**config.mk**
```make
export PLATFORM = asap7
export DESIGN_NAME = pulse_conditioner
export DESIGN_NICKNAME = d
export VERILOG_FILES = /design/src/rtl/pulse_cond_pkg.sv /design/src/rtl/pulse_conditioner_sync_ff.sv /design/src/rtl/pulse_conditioner.sv
export SDC_FILE = /design/constraint.sdc
export NUM_CORES = 1
export LEC_CHECK = 0
export ABC_CLOCK_PERIOD_IN_PS = 710
export BUFFER_PORTS_ARGS = -buffer_cell BUFx2_ASAP7_75t_R
export CORE_ASPECT_RATIO = 0.5
export CORE_MARGIN = 1.5
export CORE_UTILIZATION = 32
export CORNER = TC
export CTS_CLUSTER_SIZE = 8
export DETAILED_ROUTE_END_ITERATION = 6
export PLACE_DENSITY = 0.57
export SYNTH_ARGS = -nofsm -noshare
export SYNTH_HDL_FRONTEND = slang
export SYNTH_SLANG_ARGS = --single-unit
export TNS_END_PERCENT = 5
```
**constraint.sdc**
```tcl
# times in ps, capacitances in fF
create_clock -name clk -period 710 [get_ports clk]
set_clock_uncertainty 15 [all_clocks]
set_input_delay 71 -clock clk [delete_from_list [all_inputs] [get_ports clk]]
set_output_delay 71 -clock clk [all_outputs]
set_load 2 [all_outputs]
```
**src/rtl/pulse_cond_pkg.sv**
```systemverilog
// Shared definitions for the pulse conditioner: debounce state encodings,
// default parameter values and a saturating 8-bit increment helper.
package pulse_cond_pkg;

    typedef enum logic [1:0] {
        ST_LOW   = 2'd0,
        ST_DEB_H = 2'd1,
        ST_HIGH  = 2'd2,
        ST_DEB_L = 2'd3
    } state_t;

    localparam int DEF_SYNC_STAGES = 2;
    localparam int DEF_DB_CYCLES   = 8;
    localparam int DEF_DB_W        = 8;

    function automatic logic [7:0] sat_inc8(input logic [7:0] v);
        return (v == 8'hFF) ? v : v + 8'd1;
    endfunction

endpackage

```
**src/rtl/pulse_conditioner_sync_ff.sv**
```systemverilog
// sync_ff: SYNC_STAGES-deep flop chain that brings an asynchronous bit into
// the clk domain; synchronous clear on rst. Reusable for any async input.
module sync_ff #(
    parameter int SYNC_STAGES = 2
) (
    input  logic clk,
    input  logic rst,
    input  logic d,
    output logic q
);

    logic [SYNC_STAGES-1:0] r_chain;

    genvar gi;
    generate
        for (gi = 0; gi < SYNC_STAGES; gi++) begin : g_stage
            logic w_stage_in;
            if (gi == 0) begin : g_first
                assign w_stage_in = d;
            end else begin : g_rest
                assign w_stage_in = r_chain[gi-1];
            end

            always_ff @(posedge clk) begin
                if (rst) begin
                    r_chain[gi] <= 1'b0;
                end else begin
                    r_chain[gi] <= w_stage_in;
                end
            end
        end
    endgenerate

    assign q = r_chain[SYNC_STAGES-1];

endmodule

```
**src/rtl/pulse_conditioner.sv**
```systemverilog
// pulse_conditioner: synchronizer -> debounce FSM -> single-cycle rising-edge pulse.
// Optional abort counter output glitch_cnt when PULSE_COND_GLITCH_CNT_EN is defined.
module pulse_conditioner
    import pulse_cond_pkg::*;
#(
    parameter int SYNC_STAGES = DEF_SYNC_STAGES,
    parameter int DB_CYCLES   = DEF_DB_CYCLES,
    parameter int DB_W        = DEF_DB_W
) (
    input  logic       clk,
    input  logic       rst,
    input  logic       raw_in,
    output logic       level,
`ifdef PULSE_COND_GLITCH_CNT_EN
    output logic [7:0] glitch_cnt,
`endif
    output logic       pulse
);

    localparam logic [DB_W-1:0] CNT_LAST = DB_W'(DB_CYCLES - 1);
    localparam logic [DB_W-1:0] CNT_ONE  = DB_W'(1);

    logic w_sync_q;

    sync_ff #(
        .SYNC_STAGES(SYNC_STAGES)
    ) u_sync (
        .clk(clk),
        .rst(rst),
        .d  (raw_in),
        .q  (w_sync_q)
    );

    state_t          r_state, w_state_next;
    logic [DB_W-1:0] r_cnt,   w_cnt_next;
    logic            r_level, w_level_next;
    logic            r_pulse, w_pulse_next;
    logic            w_abort;

    always_ff @(posedge clk) begin
        if (rst) begin
            r_state <= ST_LOW;
            r_cnt   <= '0;
            r_level <= 1'b0;
            r_pulse <= 1'b0;
        end else begin
            r_state <= w_state_next;
            r_cnt   <= w_cnt_next;
            r_level <= w_level_next;
            r_pulse <= w_pulse_next;
        end
    end

    // pulse defaults low every cycle so it can never be held for two cycles.
    always_comb begin
        w_state_next = r_state;
        w_cnt_next   = r_cnt;
        w_level_next = r_level;
        w_pulse_next = 1'b0;
        w_abort      = 1'b0;
        case (r_state)
            ST_LOW: begin
                if (w_sync_q) begin
                    w_state_next = ST_DEB_H;
                    w_cnt_next   = CNT_ONE;
                end
            end
            ST_DEB_H: begin
                if (!w_sync_q) begin
                    w_state_next = ST_LOW;
                    w_cnt_next   = '0;
                    w_abort      = 1'b1;
                end else if (r_cnt == CNT_LAST) begin
                    w_state_next = ST_HIGH;
                    w_cnt_next   = '0;
                    w_level_next = 1'b1;
                    w_pulse_next = 1'b1;
                end else begin
                    w_cnt_next   = r_cnt + CNT_ONE;
                end
            end
            ST_HIGH: begin
                if (!w_sync_q) begin
                    w_state_next = ST_DEB_L;
                    w_cnt_next   = CNT_ONE;
                end
            end
            ST_DEB_L: begin
                if (w_sync_q) begin
                    w_state_next = ST_HIGH;
                    w_cnt_next   = '0;
                    w_abort      = 1'b1;
                end else if (r_cnt == CNT_LAST) begin
                    w_state_next = ST_LOW;
                    w_cnt_next   = '0;
                    w_level_next = 1'b0;
                end else begin
                    w_cnt_next   = r_cnt + CNT_ONE;
                end
            end
            default: begin
                w_state_next = ST_LOW;
                w_cnt_next   = '0;
                w_level_next = 1'b0;
            end
        endcase
    end

    assign level = r_level;
    assign pulse = r_pulse;

`ifdef PULSE_COND_GLITCH_CNT_EN
    logic [7:0] r_glitch_cnt;

    always_ff @(posedge clk) begin
        if (rst) begin
            r_glitch_cnt <= 8'd0;
        end else if (w_abort) begin
            r_glitch_cnt <= sat_inc8(r_glitch_cnt);
        end
    end

    assign glitch_cnt = r_glitch_cnt;
`else
    logic w_abort_unused;
    assign w_abort_unused = w_abort;
`endif

endmodule

```
==> results of run 1 <==
how the worst max path moves through the flow:
stage                                  startpoint                     to  slack [ps]  cells past startpoint
after global placement    r_state[1]$_SDFFE_PP0P_  r_cnt[6]$_SDFFE_PP0P_         432                      4
final                     r_state[1]$_SDFFE_PP0P_  r_cnt[6]$_SDFFE_PP0P_         429                      4
after CTS                 r_state[1]$_SDFFE_PP0P_  r_cnt[6]$_SDFFE_PP0P_         430                      4
after global routing      r_state[1]$_SDFFE_PP0P_  r_cnt[6]$_SDFFE_PP0P_         420                      4
after detailed placement  r_state[1]$_SDFFE_PP0P_  r_cnt[4]$_SDFFE_PP0P_         430                      4
after floorplan           r_state[1]$_SDFFE_PP0P_  r_cnt[3]$_SDFFE_PP0P_         456                      5
cells in the mapped netlist (all sizes together):
cell type / count / share of area, %
OR5: 4 / 4.0
OAI22: 1 / 1.2
AND3: 1 / 1.7
NOR2: 3 / 2.2
AO21: 1 / 0.75
AND4: 1 / 1.0
INV: 16 / 6.0
AND5: 1 / 2.5
NAND2: 3 / 2.2
OA211: 3 / 3.0
DFFHQN: 14 / 35
OA21: 1 / 0.87
OAI21: 5 / 5.0
OR3: 7 / 5.4
NOR3: 3 / 4.1
AOI21: 1 / 1.0
AND2: 3 / 2.2
OR4: 3 / 2.6
BUF: 8 / 7.0
XNOR2: 1 / 1.5
NAND3: 1 / 1.4
OA31: 5 / 9.4
per-layer routing:
| metal | vias up | share of wire [%] | wire, um | track usage [%] |
|---|---|---|---|---|
| M3 | 17 | 42 | 64 | 4.12 |
| M6 | 0 | 0 | 0 | 0 |
| M7 | - | 0 | 0 | 0 |
| M4 | 5 | 6.5 | 10 | 1.69 |
| M5 | 0 | 2.6 | 4 | 1.05 |
| M2 | 368 | 48 | 74 | 5.68 |
| M1 | 293 | - | - | - |
flip-flops by register name, indices dropped and copies added (netlist names):
register	flops
u_sync.g_stage.w_stage_in	1
u_sync.q	1
r_state	2
r_cnt	8
level	1
pulse	1
logic make-up after synthesis:
logic type	share of synthesized area, %
buf+inv	13.0
simple gates	29.4
xor+xnor	1.50
compound gates	21.2
flops	34.9
metrics by stage:
stage / utilization, % / cells / hold WS (ps)
5_1_grt: 35.8 / 116 / 24.1
3_5_place_dp: 34.9 / 112 / 34.8
6_report: 35.8 / 116 / 27.6
4_1_cts: 35.8 / 116 / 26.7
2_1_floorplan: - / 86 / 33.3
3_3_place_gp: 34.9 / 112 / 35.8
cell type report:
cell class                 instances  area share, %
timing repair buffer               4           2.36
clock buffer                       4           2.71
sequential                        14           33.0
inverter                          16           5.65
tap                               30           7.07
multi-input combinational         48           49.2
critical path: stages (launching register included):
cell and delay, ps:
DFFHQNx1_ASAP7_75t_R 68, XNOR2x1_ASAP7_75t_R 44, OR3x1_ASAP7_75t_R 68, OR5x1_ASAP7_75t_R 60
OAI21x1_ASAP7_75t_R 10
where the power goes:
part,switching [mW],total (mW),internal [mW]
logic,0.00183,0.00402,0.00218
registers,0.000712,0.0247,0.0240
clock network,0.00794,0.0148,0.00691
total,0.0105,0.0435,0.0331
==> flow_summary_export.csv, run 1 <==
group,metric,value,unit
die,rows,15,
setup_path,critical_path_arrival,296,ps
yosys,synthesis.nets,89,
die,core-area,34.6,um2
placed_design,place_congestion,0.467,
job,maxCapViolCount,0,
final_layout,area_growth_syn_to_layout,5.86,%
final_layout,seqCellArea,4.08,um2
yosys,yosysWarningCount,1,
pwr,design_power_total,0.0435,mW
sta,timing.max_slew.rel_slack,70.3,%
placed_design,place_worst_setup_slack,430,ps
final_layout,layout-drive-gt1-share,27.9,%
worst_hold_path,hp-start,"raw_in",
detailed_routing,route.detailed.wl_per_inst,1.33,um
sta,grt_setup_unrepaired,"no",
detailed_routing,drt_iter0_drc,24,
cts,ctsResizeCount,0,
cts,insertion_delay,43,ps
setup_path,reg2reg_to,"r_cnt[6]$_SDFFE_PP0P_",
yosys,postSynthRegisterBits,14,
pwr,p_leak,9.68,nW
setup_path,setup.reg_to_reg.worst_slack,429,ps
cts,cts.repair_timing.setup_buffer_count,0,
setup_path,cp-end-kind,"register",
final_layout,layout.cells.most_common_list,"16 x INVx1_ASAP7_75t_R, 14 x DFFHQNx1_ASAP7_75t_R, 7 x BUFx2_ASAP7_75t_R",
yosys,synthesis.area_per_instance,0.136,um2
detailed_routing,detail-route-antenna-nets,0,
cts,tritoncts,"done",
cts,root_buffer,"BUFx2_ASAP7_75t_R",
sta,layout_setup_ws,429,ps
sta,layout_worst_path_cycle_share,39.6,%
die,die_h,7.27,um
detailed_routing,dr_total_vias,683,
sta,transition_time_at_the_pin_with_the_least_slew_margin,94.9,ps
final_layout,nets,90,
setup_path,critical_path_required,725,ps
placed_design,numPortBuffers,4,
sta,finalSetupViolations,0,
cts,cts_inserted_buffers,3,
cts,cts_htree_levels,1,
run_status,outcome,"complete, no violations",
setup_path,number_of_cells_on_the_worst_reg_to_reg_path,4,
setup_path,timing.critical_path.fanout_max,12,
setup_path,critical_path.reg2reg.startpoint,"r_state[1]$_SDFFE_PP0P_",
sta,finalSetupTns,0,ps
detailed_routing,detail_route.wirelength,154,um
sta,timing_hold_violations_final,0,
die,io_pins,5,
yosys,syn-cell-area,11.7,um2
cts,cts_num_sinks,14,
sta,slew_violations,0,
sta,fmaxAchievable,3560,MHz
die,initial_utilization,33.8,%
sta,final_period_minus_worst_setup_slack,281,ps
global_routing,grtUsageTotal,2.54,%
yosys,synth_cell_type_count,26,
pwr,powerDensity,3520,nW/um2
placed_design,hpwl,108,um
cts,holdBufCountCts,0,
cts,cts-root-to-sink-buffers,2,
final_layout,layout.cell_area.non_filler,12.4,um2
global_routing,grt_pass1_wl,270,um
cts,clk_pin_slew_worst_paths,27,ps
detailed_routing,post-route-drc-count,0,
pwr,vdd.ir_drop.worst,0.602,mV
die,die_width,11.5,um
global_routing,grt-ovfl-total,0,
global_routing,pin_count_of_the_biggest_net_entering_global_routing,13,
worst_hold_path,timing.hold.worst_path_depth,2,
detailed_routing,detail_route.vias_per_cell,5.89,
worst_hold_path,hold_path.class,"input pin to register",
detailed_routing,detailedRoute.firstPassIterationCount,2,
final_layout,multiInputGateArea,6.09,um2
setup_path,worst_setup_path_start_kind,"register",
die,die_area,84.0,um2
final_layout,final.fill_count,163,
yosys,yosysSeqAreaShare,34.9,%
global_routing,grt_pass1_vias,617,
final_layout,layout.cells.most_common,"INVx1_ASAP7_75t_R",
setup_path,timing.setup.critical_path_class,"register to register",
placed_design,placedInstanceArea,12.0,um2
yosys,number_of_instances_in_the_synthesized_netlist,86,
final_layout,diodes,0,
worst_hold_path,holdPathEnd,"u_sync.g_stage[1].w_stage_in$_SDFF_PP0_",
No activity file was read; power rests on OpenSTA's default activity.
==> inputs of run 2 (changes only) <==
--- a/config.mk
+++ b/config.mk
@@ -5,7 +5,7 @@
 export SDC_FILE = /design/constraint.sdc
 export NUM_CORES = 1
 export LEC_CHECK = 0
-export ABC_CLOCK_PERIOD_IN_PS = 710
+export ABC_CLOCK_PERIOD_IN_PS = 273
 export BUFFER_PORTS_ARGS = -buffer_cell BUFx2_ASAP7_75t_R
 export CORE_ASPECT_RATIO = 0.5
 export CORE_MARGIN = 1.5
==> constraint.sdc (replaced) <==
# times in ps, capacitances in fF
create_clock -name clk -period 273 [get_ports clk]
set_clock_uncertainty 15 [all_clocks]
set_input_delay 27.3 -clock clk [delete_from_list [all_inputs] [get_ports clk]]
set_output_delay 27.3 -clock clk [all_outputs]
set_load 2 [all_outputs]
==> flow_summary_export.csv, run 2 (synthesized netlist as in run 1, its figures left out) <==
group,metric,value,unit
detailed_routing,detailedRoute.firstPassIterationCount,2,
cts,tritoncts,"done",
sta,timing_hold_violations_final,0,
detailed_routing,post-route-drc-count,0,
setup_path,critical_path_arrival,280,ps
job,maxCapViolCount,0,
placed_design,hpwl,124,um
final_layout,layout.cells.most_common_list,"16 x INVx1_ASAP7_75t_R, 14 x DFFHQNx1_ASAP7_75t_R, 12 x BUFx2_ASAP7_75t_R",
final_layout,largest_register_ff_count,8,
detailed_routing,route.detailed.wl_per_inst,1.35,um
run_status,outcome,"complete, no violations",
final_layout,diodes,0,
die,rows,15,
pwr,vdd.ir_drop.worst,1.60,mV
final_layout,multiInputGateArea,6.09,um2
cts,cts_num_sinks,14,
setup_path,critical_path.reg2reg.startpoint,"r_state[1]$_SDFFE_PP0P_",
final_layout,layout.cells.most_common,"INVx1_ASAP7_75t_R",
die,initial_utilization,33.8,%
final_layout,seqCellArea,4.08,um2
pwr,clkPwrFrac,33.6,%
cts,cts-root-to-sink-buffers,2,
pwr,reg_power_share,55.3,%
sta,timing.max_slew.rel_slack,70.0,%
final_layout,area_growth_syn_to_layout,13.5,%
die,io_pins,5,
detailed_routing,dr_total_vias,732,
cts,cts_htree_levels,1,
cts,clk_pin_slew_worst_paths,27,ps
worst_hold_path,hold_path.class,"input pin to register",
sta,finalSetupViolations,0,
detailed_routing,detail_route.vias_per_cell,5.76,
final_layout,largest_register,"r_cnt",
sta,fmaxAchievable,3790,MHz
pwr,internal-power,0.0875,mW
setup_path,timing.setup.critical_path_class,"register to register",
setup_path,cp-end-kind,"register",
global_routing,grt_pass1_vias,704,
pwr,p_sw_share,24.1,%
sta,slew_violations,0,
cts,insertion_delay,43,ps
cts,ctsResizeCount,0,
die,die_width,11.5,um
pwr,p_leak,11.2,nW
detailed_routing,detail-route-antenna-nets,0,
sta,transition_time_at_the_pin_with_the_least_slew_margin,96.0,ps
detailed_routing,detail_route.wirelength,171,um
setup_path,timing.critical_path.fanout_max,12,
sta,final_period_minus_worst_setup_slack,264,ps
cts,root_buffer,"BUFx2_ASAP7_75t_R",
cts,cts_inserted_buffers,3,
placed_design,place_congestion,0.482,
sta,grt_setup_unrepaired,"no",
die,core-area,34.6,um2
pwr,design_power_total,0.115,mW
global_routing,grt-ovfl-total,0,
sta,layout_worst_path_cycle_share,96.8,%
setup_path,setup.worst_path.start,"r_state[1]$_SDFFE_PP0P_",
die,die_area,84.0,um2
pwr,power_switching,0.0278,mW
sta,finalSetupTns,0,ps
final_layout,final.fill_count,169,
setup_path,critical_path_required,289,ps
final_layout,largestRegisters,"r_cnt (8), r_state (2)",
worst_hold_path,hp-start,"rst",
pwr,comb_power_share,11.1,%
final_layout,layout-drive-gt1-share,36.1,%
detailed_routing,drt_iter0_drc,18,
final_layout,nets,101,
setup_path,worst_setup_path_start_kind,"register",
global_routing,pin_count_of_the_biggest_net_entering_global_routing,13,
global_routing,grt_pass1_wl,303,um
placed_design,numPortBuffers,4,
pwr,powerDensity,8690,nW/um2
die,die_h,7.27,um
global_routing,grtUsageTotal,2.75,%
-- run 2: cell type report --
cell class	instances	area share [%]
Multi-Input combinational cell	48	45.9
Timing Repair Buffer	15	8.90
Sequential cell	14	30.8
Inverter	16	5.27
Tap cell	30	6.59
Clock buffer	4	2.53
-- run 2: stage by stage --
step | util (%) | cells | worst slack, ps | area, um2 | hold WS, ps
detailed placement | 36.4 | 118 | 11.3 | 12.6 | 34.5
global placement | 36.4 | 118 | 13.7 | 12.6 | 34.0
floorplan | - | 86 | 19.2 | 11.7 | 18.3
global route | 38.4 | 127 | 1.61 | 13.3 | 16.6
CTS | 38.4 | 127 | 8.77 | 13.3 | 14.5
finish | 38.4 | 127 | 8.87 | 13.3 | 15.8
-- run 2: critical path, stage by stage (launching register included) --
cell	delay, ps
DFFHQNx1_ASAP7_75t_R	69
XNOR2x1_ASAP7_75t_R	31
OR3x1_ASAP7_75t_R	64
OR5x1_ASAP7_75t_R	61
OAI21x1_ASAP7_75t_R	10
-- run 2: worst paths after layout --
check                                             end  depth (start not counted)  slack (ps)
worst min register to register    u_sync.q$_SDFF_PP0_                          1          34
worst min-delay path              u_sync.q$_SDFF_PP0_                          4          16
worst max register to register  r_cnt[6]$_SDFFE_PP0P_                          4           9
worst max-delay path            r_cnt[6]$_SDFFE_PP0P_                          4           9
-- run 2: repair_timing --
action,in CTS,in global routing
setup buffers,0,0
endpoints found under the hold margin,4,0
hold buffers,5,0
-- run 2: power by group through the flow --
| stage | Clock, mW | Combinational [mW] | Sequential [mW] |
|---|---|---|---|
| global route | 0.0407 | 0.0136 | 0.0639 |
| CTS | 0.0391 | 0.0129 | 0.0638 |
| floorplan | 0 | 0.0102 | 0.0659 |
| finish | 0.0387 | 0.0128 | 0.0638 |
| global placement | 0 | 0.0117 | 0.0663 |
| detailed placement | 0 | 0.0118 | 0.0663 |
-- run 2: routing by layer --
layer / vias to the layer above / global-route usage, % / wire (um)
M7: - / 0 / 0
M6: 0 / 0 / 0
M5: 0 / 1.15 / 5
M4: 3 / 1.36 / 10
M3: 18 / 4.86 / 74
M2: 397 / 6.09 / 81
M1: 314 / - / -
==> inputs of run 3 (changes only) <==
--- a/config.mk
+++ b/config.mk
@@ -5,7 +5,7 @@
 export SDC_FILE = /design/constraint.sdc
 export NUM_CORES = 1
 export LEC_CHECK = 0
-export ABC_CLOCK_PERIOD_IN_PS = 273
+export ABC_CLOCK_PERIOD_IN_PS = 280
 export BUFFER_PORTS_ARGS = -buffer_cell BUFx2_ASAP7_75t_R
 export CORE_ASPECT_RATIO = 0.5
 export CORE_MARGIN = 1.5
@@ -13,8 +13,10 @@
 export CORNER = TC
 export CTS_CLUSTER_SIZE = 8
 export DETAILED_ROUTE_END_ITERATION = 6
-export PLACE_DENSITY = 0.57
+export PLACE_DENSITY = 0.58
 export SYNTH_ARGS = -nofsm -noshare
 export SYNTH_HDL_FRONTEND = slang
+export SYNTH_HIERARCHICAL = 1
+export SYNTH_MINIMUM_KEEP_SIZE = 0
 export SYNTH_SLANG_ARGS = --single-unit
 export TNS_END_PERCENT = 5
==> constraint.sdc (replaced) <==
# times in ps, capacitances in fF
create_clock -name clk -period 280 [get_ports clk]
set_clock_uncertainty 15 [all_clocks]
set_input_delay 28 -clock clk [delete_from_list [all_inputs] [get_ports clk]]
set_output_delay 28 -clock clk [all_outputs]
set_load 2 [all_outputs]
==> flow_summary_export.csv, run 3 <==
group,metric,value,unit
final_layout,largest_register_ff_count,8,
sta,transition_time_at_the_pin_with_the_least_slew_margin,70.3,ps
detailed_routing,post-route-drc-count,0,
cts,cts.repair_timing.setup_buffer_count,0,
sta,timing.max_slew.rel_slack,78.0,%
pwr,design_power_total,0.106,mW
detailed_routing,detailroute.wirelength.m4,11,um
die,die_h,7.10,um
setup_path,worst-path-stages,4,
setup_path,family_with_the_most_delay_on_the_worst_path,"simple AND/OR/NAND/NOR gates",
setup_path,crit_buf_inv,0,
cts,cts_num_sinks,14,
yosys,number_of_instances_in_the_synthesized_netlist,81,
global_routing,grt-ovfl-total,0,
pwr,vdd.ir_drop.worst,2.20,mV
worst_hold_path,timing.hold.worst_path_depth,3,
placed_design,place_inst,112,
setup_path,timing.setup.critical_path_class,"register to register",
setup_path,setup.worst_path.start,"r_cnt[0]$_SDFFE_PP0P_",
detailed_routing,detail-route-antenna-nets,0,
setup_path,reg2reg_to,"r_cnt[7]$_SDFFE_PP0P_",
worst_hold_path,hold_path.class,"input pin to register",
global_routing,pin_count_of_the_biggest_net_entering_global_routing,11,
final_layout,nets,95,
setup_path,cp-end-kind,"register",
global_routing,grt_util_m4,1.53,%
yosys,yosysWarningCount,33,
setup_path,endpoint,"r_cnt[7]$_SDFFE_PP0P_",
yosys,ys.flop_type,"DFFHQNx1_ASAP7_75t_R",
setup_path,critical_path.slowest_cell,"DFFHQNx1_ASAP7_75t_R",
sta,slew_violations,0,
final_layout,area_growth_syn_to_layout,14.9,%
detailed_routing,detailedRoute.firstPassIterationCount,2,
global_routing,globalRoutem3Util,5.27,%
sta,finalSetupTns,0,ps
cts,clk_pin_slew_worst_paths,26,ps
final_layout,largestRegisters,"r_cnt (8), r_state (2)",
final_layout,layout-drive-gt1-share,30.8,%
sta,layout_setup_ws,30.9,ps
detailed_routing,route.detailed.wl_per_inst,1.46,um
cts,root_buffer,"BUFx2_ASAP7_75t_R",
setup_path,worst_setup_path_start_kind,"register",
detailed_routing,drt_iter0_drc,20,
placed_design,placedInstanceArea,11.8,um2
job,maxCapViolCount,0,
sta,grt_setup_unrepaired,"no",
yosys,netlist_top_cells_area,"DFFHQNx1_ASAP7_75t_R 38%, INVx1_ASAP7_75t_R 5.7%, OAI21x1_ASAP7_75t_R 5.4%",
cts,insertion_delay,42,ps
die,die_area,79.4,um2
yosys,syn-cell-area,10.7,um2
die,rows,14,
yosys,synth_top_cell_by_area,"DFFHQNx1_ASAP7_75t_R",
placed_design,place_congestion,0.484,
sta,timing_hold_violations_final,0,
yosys,synth-async-reset-ratio,0,%
final_layout,layoutNonFillerInstCount,119,
sta,fmaxAchievable,4010,MHz
detailed_routing,wl_m3,81,um
yosys,postSynthRegisterBits,14,
die,io_pins,5,
final_layout,seqCellArea,4.08,um2
detailed_routing,detail_route.wirelength,174,um
sta,final_period_minus_worst_setup_slack,249,ps
setup_path,critical_path_required,297,ps
final_layout,largest_register,"r_cnt",
cts,tritoncts,"done",
global_routing,top_usage_layer,"M2",
setup_path,setup.reg_to_reg.worst_slack,31,ps
setup_path,critical_path.reg2reg.startpoint,"r_cnt[0]$_SDFFE_PP0P_",
cts,cts-root-to-sink-buffers,2,
die,initial_utilization,34.8,%
sta,finalSetupViolations,0,
final_layout,layout.cells.most_common_list,"14 x INVx1_ASAP7_75t_R, 14 x DFFHQNx1_ASAP7_75t_R, 10 x BUFx2_ASAP7_75t_R",
sta,hold_slack,11.2,ps
placed_design,hpwl,126,um
final_layout,layout.cell_area.non_filler,12.3,um2
yosys,synth_top_area_share,38.0,%
setup_path,timing.critical_path.fanout_max,7,
detailed_routing,dr_total_vias,727,
pwr,powerDensity,8560,nW/um2
placed_design,numPortBuffers,4,
setup_path,number_of_cells_on_the_worst_reg_to_reg_path,4,
final_layout,final_core_utilization,40.0,%
setup_path,timing.critical_path.cells,"OR5x1 -> OR3x1 -> XNOR2x1 -> OAI22x1",
global_routing,grt_pass1_vias,682,
final_layout,final.fill_count,156,
final_layout,multiInputGateArea,5.83,um2
pwr,p_leak,10.4,nW
sta,layout_worst_path_cycle_share,89.0,%
die,die_width,11.2,um
yosys,ys_top_cells_by_count,"14 x DFFHQNx1_ASAP7_75t_R, 14 x INVx1_ASAP7_75t_R, 6 x AO21x1_ASAP7_75t_R",
yosys,synthesis.area_per_instance,0.132,um2
run_status,outcome,"complete, no violations",
cts,cts_htree_levels,1,
die,core-area,30.8,um2
yosys,yosysSeqAreaShare,38.0,%
setup_path,timing.critical_path.slowest_cell_delay,76,ps
detailed_routing,m2_length,78,um
final_layout,diodes,0,
placed_design,place_worst_setup_slack,30.4,ps
detailed_routing,detail_route.vias_per_cell,6.11,
global_routing,grt_pass1_wl,296,um
cts,cts_inserted_buffers,3,
global_routing,grtUsageTotal,2.91,%
yosys,synth_cell_type_count,26,
yosys,synthesis.nets,84,
setup_path,critical_path_arrival,266,ps
global_routing,use_m2,6.44,%
## run 3: cell types whose count changed in the layout (fill, tap and decap cells not counted), sizes merged, moves of 2 or more
cell	previous run	this run
AO32	0	2
BUF	19	12
OR3	7	3
OA31	5	2
AO21	1	6
OR5	4	2
AND2	3	5
NOR3	3	1
AND3	1	5
## run 3: cells by family (layout without fill, tap and decap cells)
kind of cell | Yosys count | count (layout) | synth area share [%]
xor gates and xnor gates | 3 | 3 | 4.62
buffers and inverters | 17 | 27 | 7.61
AOI/OAI and AO/OA | 20 | 20 | 23.4
DFF | 14 | 14 | 38.0
and+or+nand+nor | 27 | 27 | 26.4
## run 3: worst min path at each step
| stage | slack [ps] | endpoint | startpoint |
|---|---|---|---|
| after global placement | 36 | u_sync/q$_SDFF_PP0_ | u_sync/g_stage[1].w_stage_in$_SDFF_PP0_ |
| after global routing | 9 | u_sync/q$_SDFF_PP0_ | rst |
| after CTS | 3 | u_sync/g_stage[1].w_stage_in$_SDFF_PP0_ | raw_in |
| after floorplan | 8 | u_sync/q$_SDFF_PP0_ | rst |
| final | 11 | u_sync/q$_SDFF_PP0_ | rst |
| after detailed placement | 35 | u_sync/q$_SDFF_PP0_ | u_sync/g_stage[1].w_stage_in$_SDFF_PP0_ |
## run 3: power by group
part	internal [mW]	leakage [nW]	total [mW]	switching, mW
Clock	0.0175	0.341	0.0370	0.0195
Combinational	0.00414	7.02	0.00822	0.00407
Sequential	0.0595	3.08	0.0604	0.000893
Total	0.0811	10.4	0.106	0.0244
## run 3: timing repair
action                    in CTS  in global routing
hold buffers                   2                  1
resized for setup              0                  0
hold endpoints to repair       2                  1
## run 3: per-layer routing
metal | part of all wire (%) | up-vias
M6 | 0 | 0
M1 | - | 303
M7 | 0 | -
M2 | 45 | 404
M4 | 6.3 | 4
M5 | 1.7 | 0
M3 | 47 | 16
## run 3: worst reg2reg max path: stages (launching register included)
cell	delay [ps]
DFFHQNx1_ASAP7_75t_R	76
OR5x1_ASAP7_75t_R	69
OR3x1_ASAP7_75t_R	39
XNOR2x1_ASAP7_75t_R	24
OAI22x1_ASAP7_75t_R	16
## run 3: layout make-up
class / count / share of cell area (%)
flip-flops and latches: 14 / 33.1
repair buffers: 8 / 4.85
clock buffers: 4 / 2.72
multi-input cells: 50 / 47.3
inverters: 15 / 5.44
well taps: 28 / 6.62
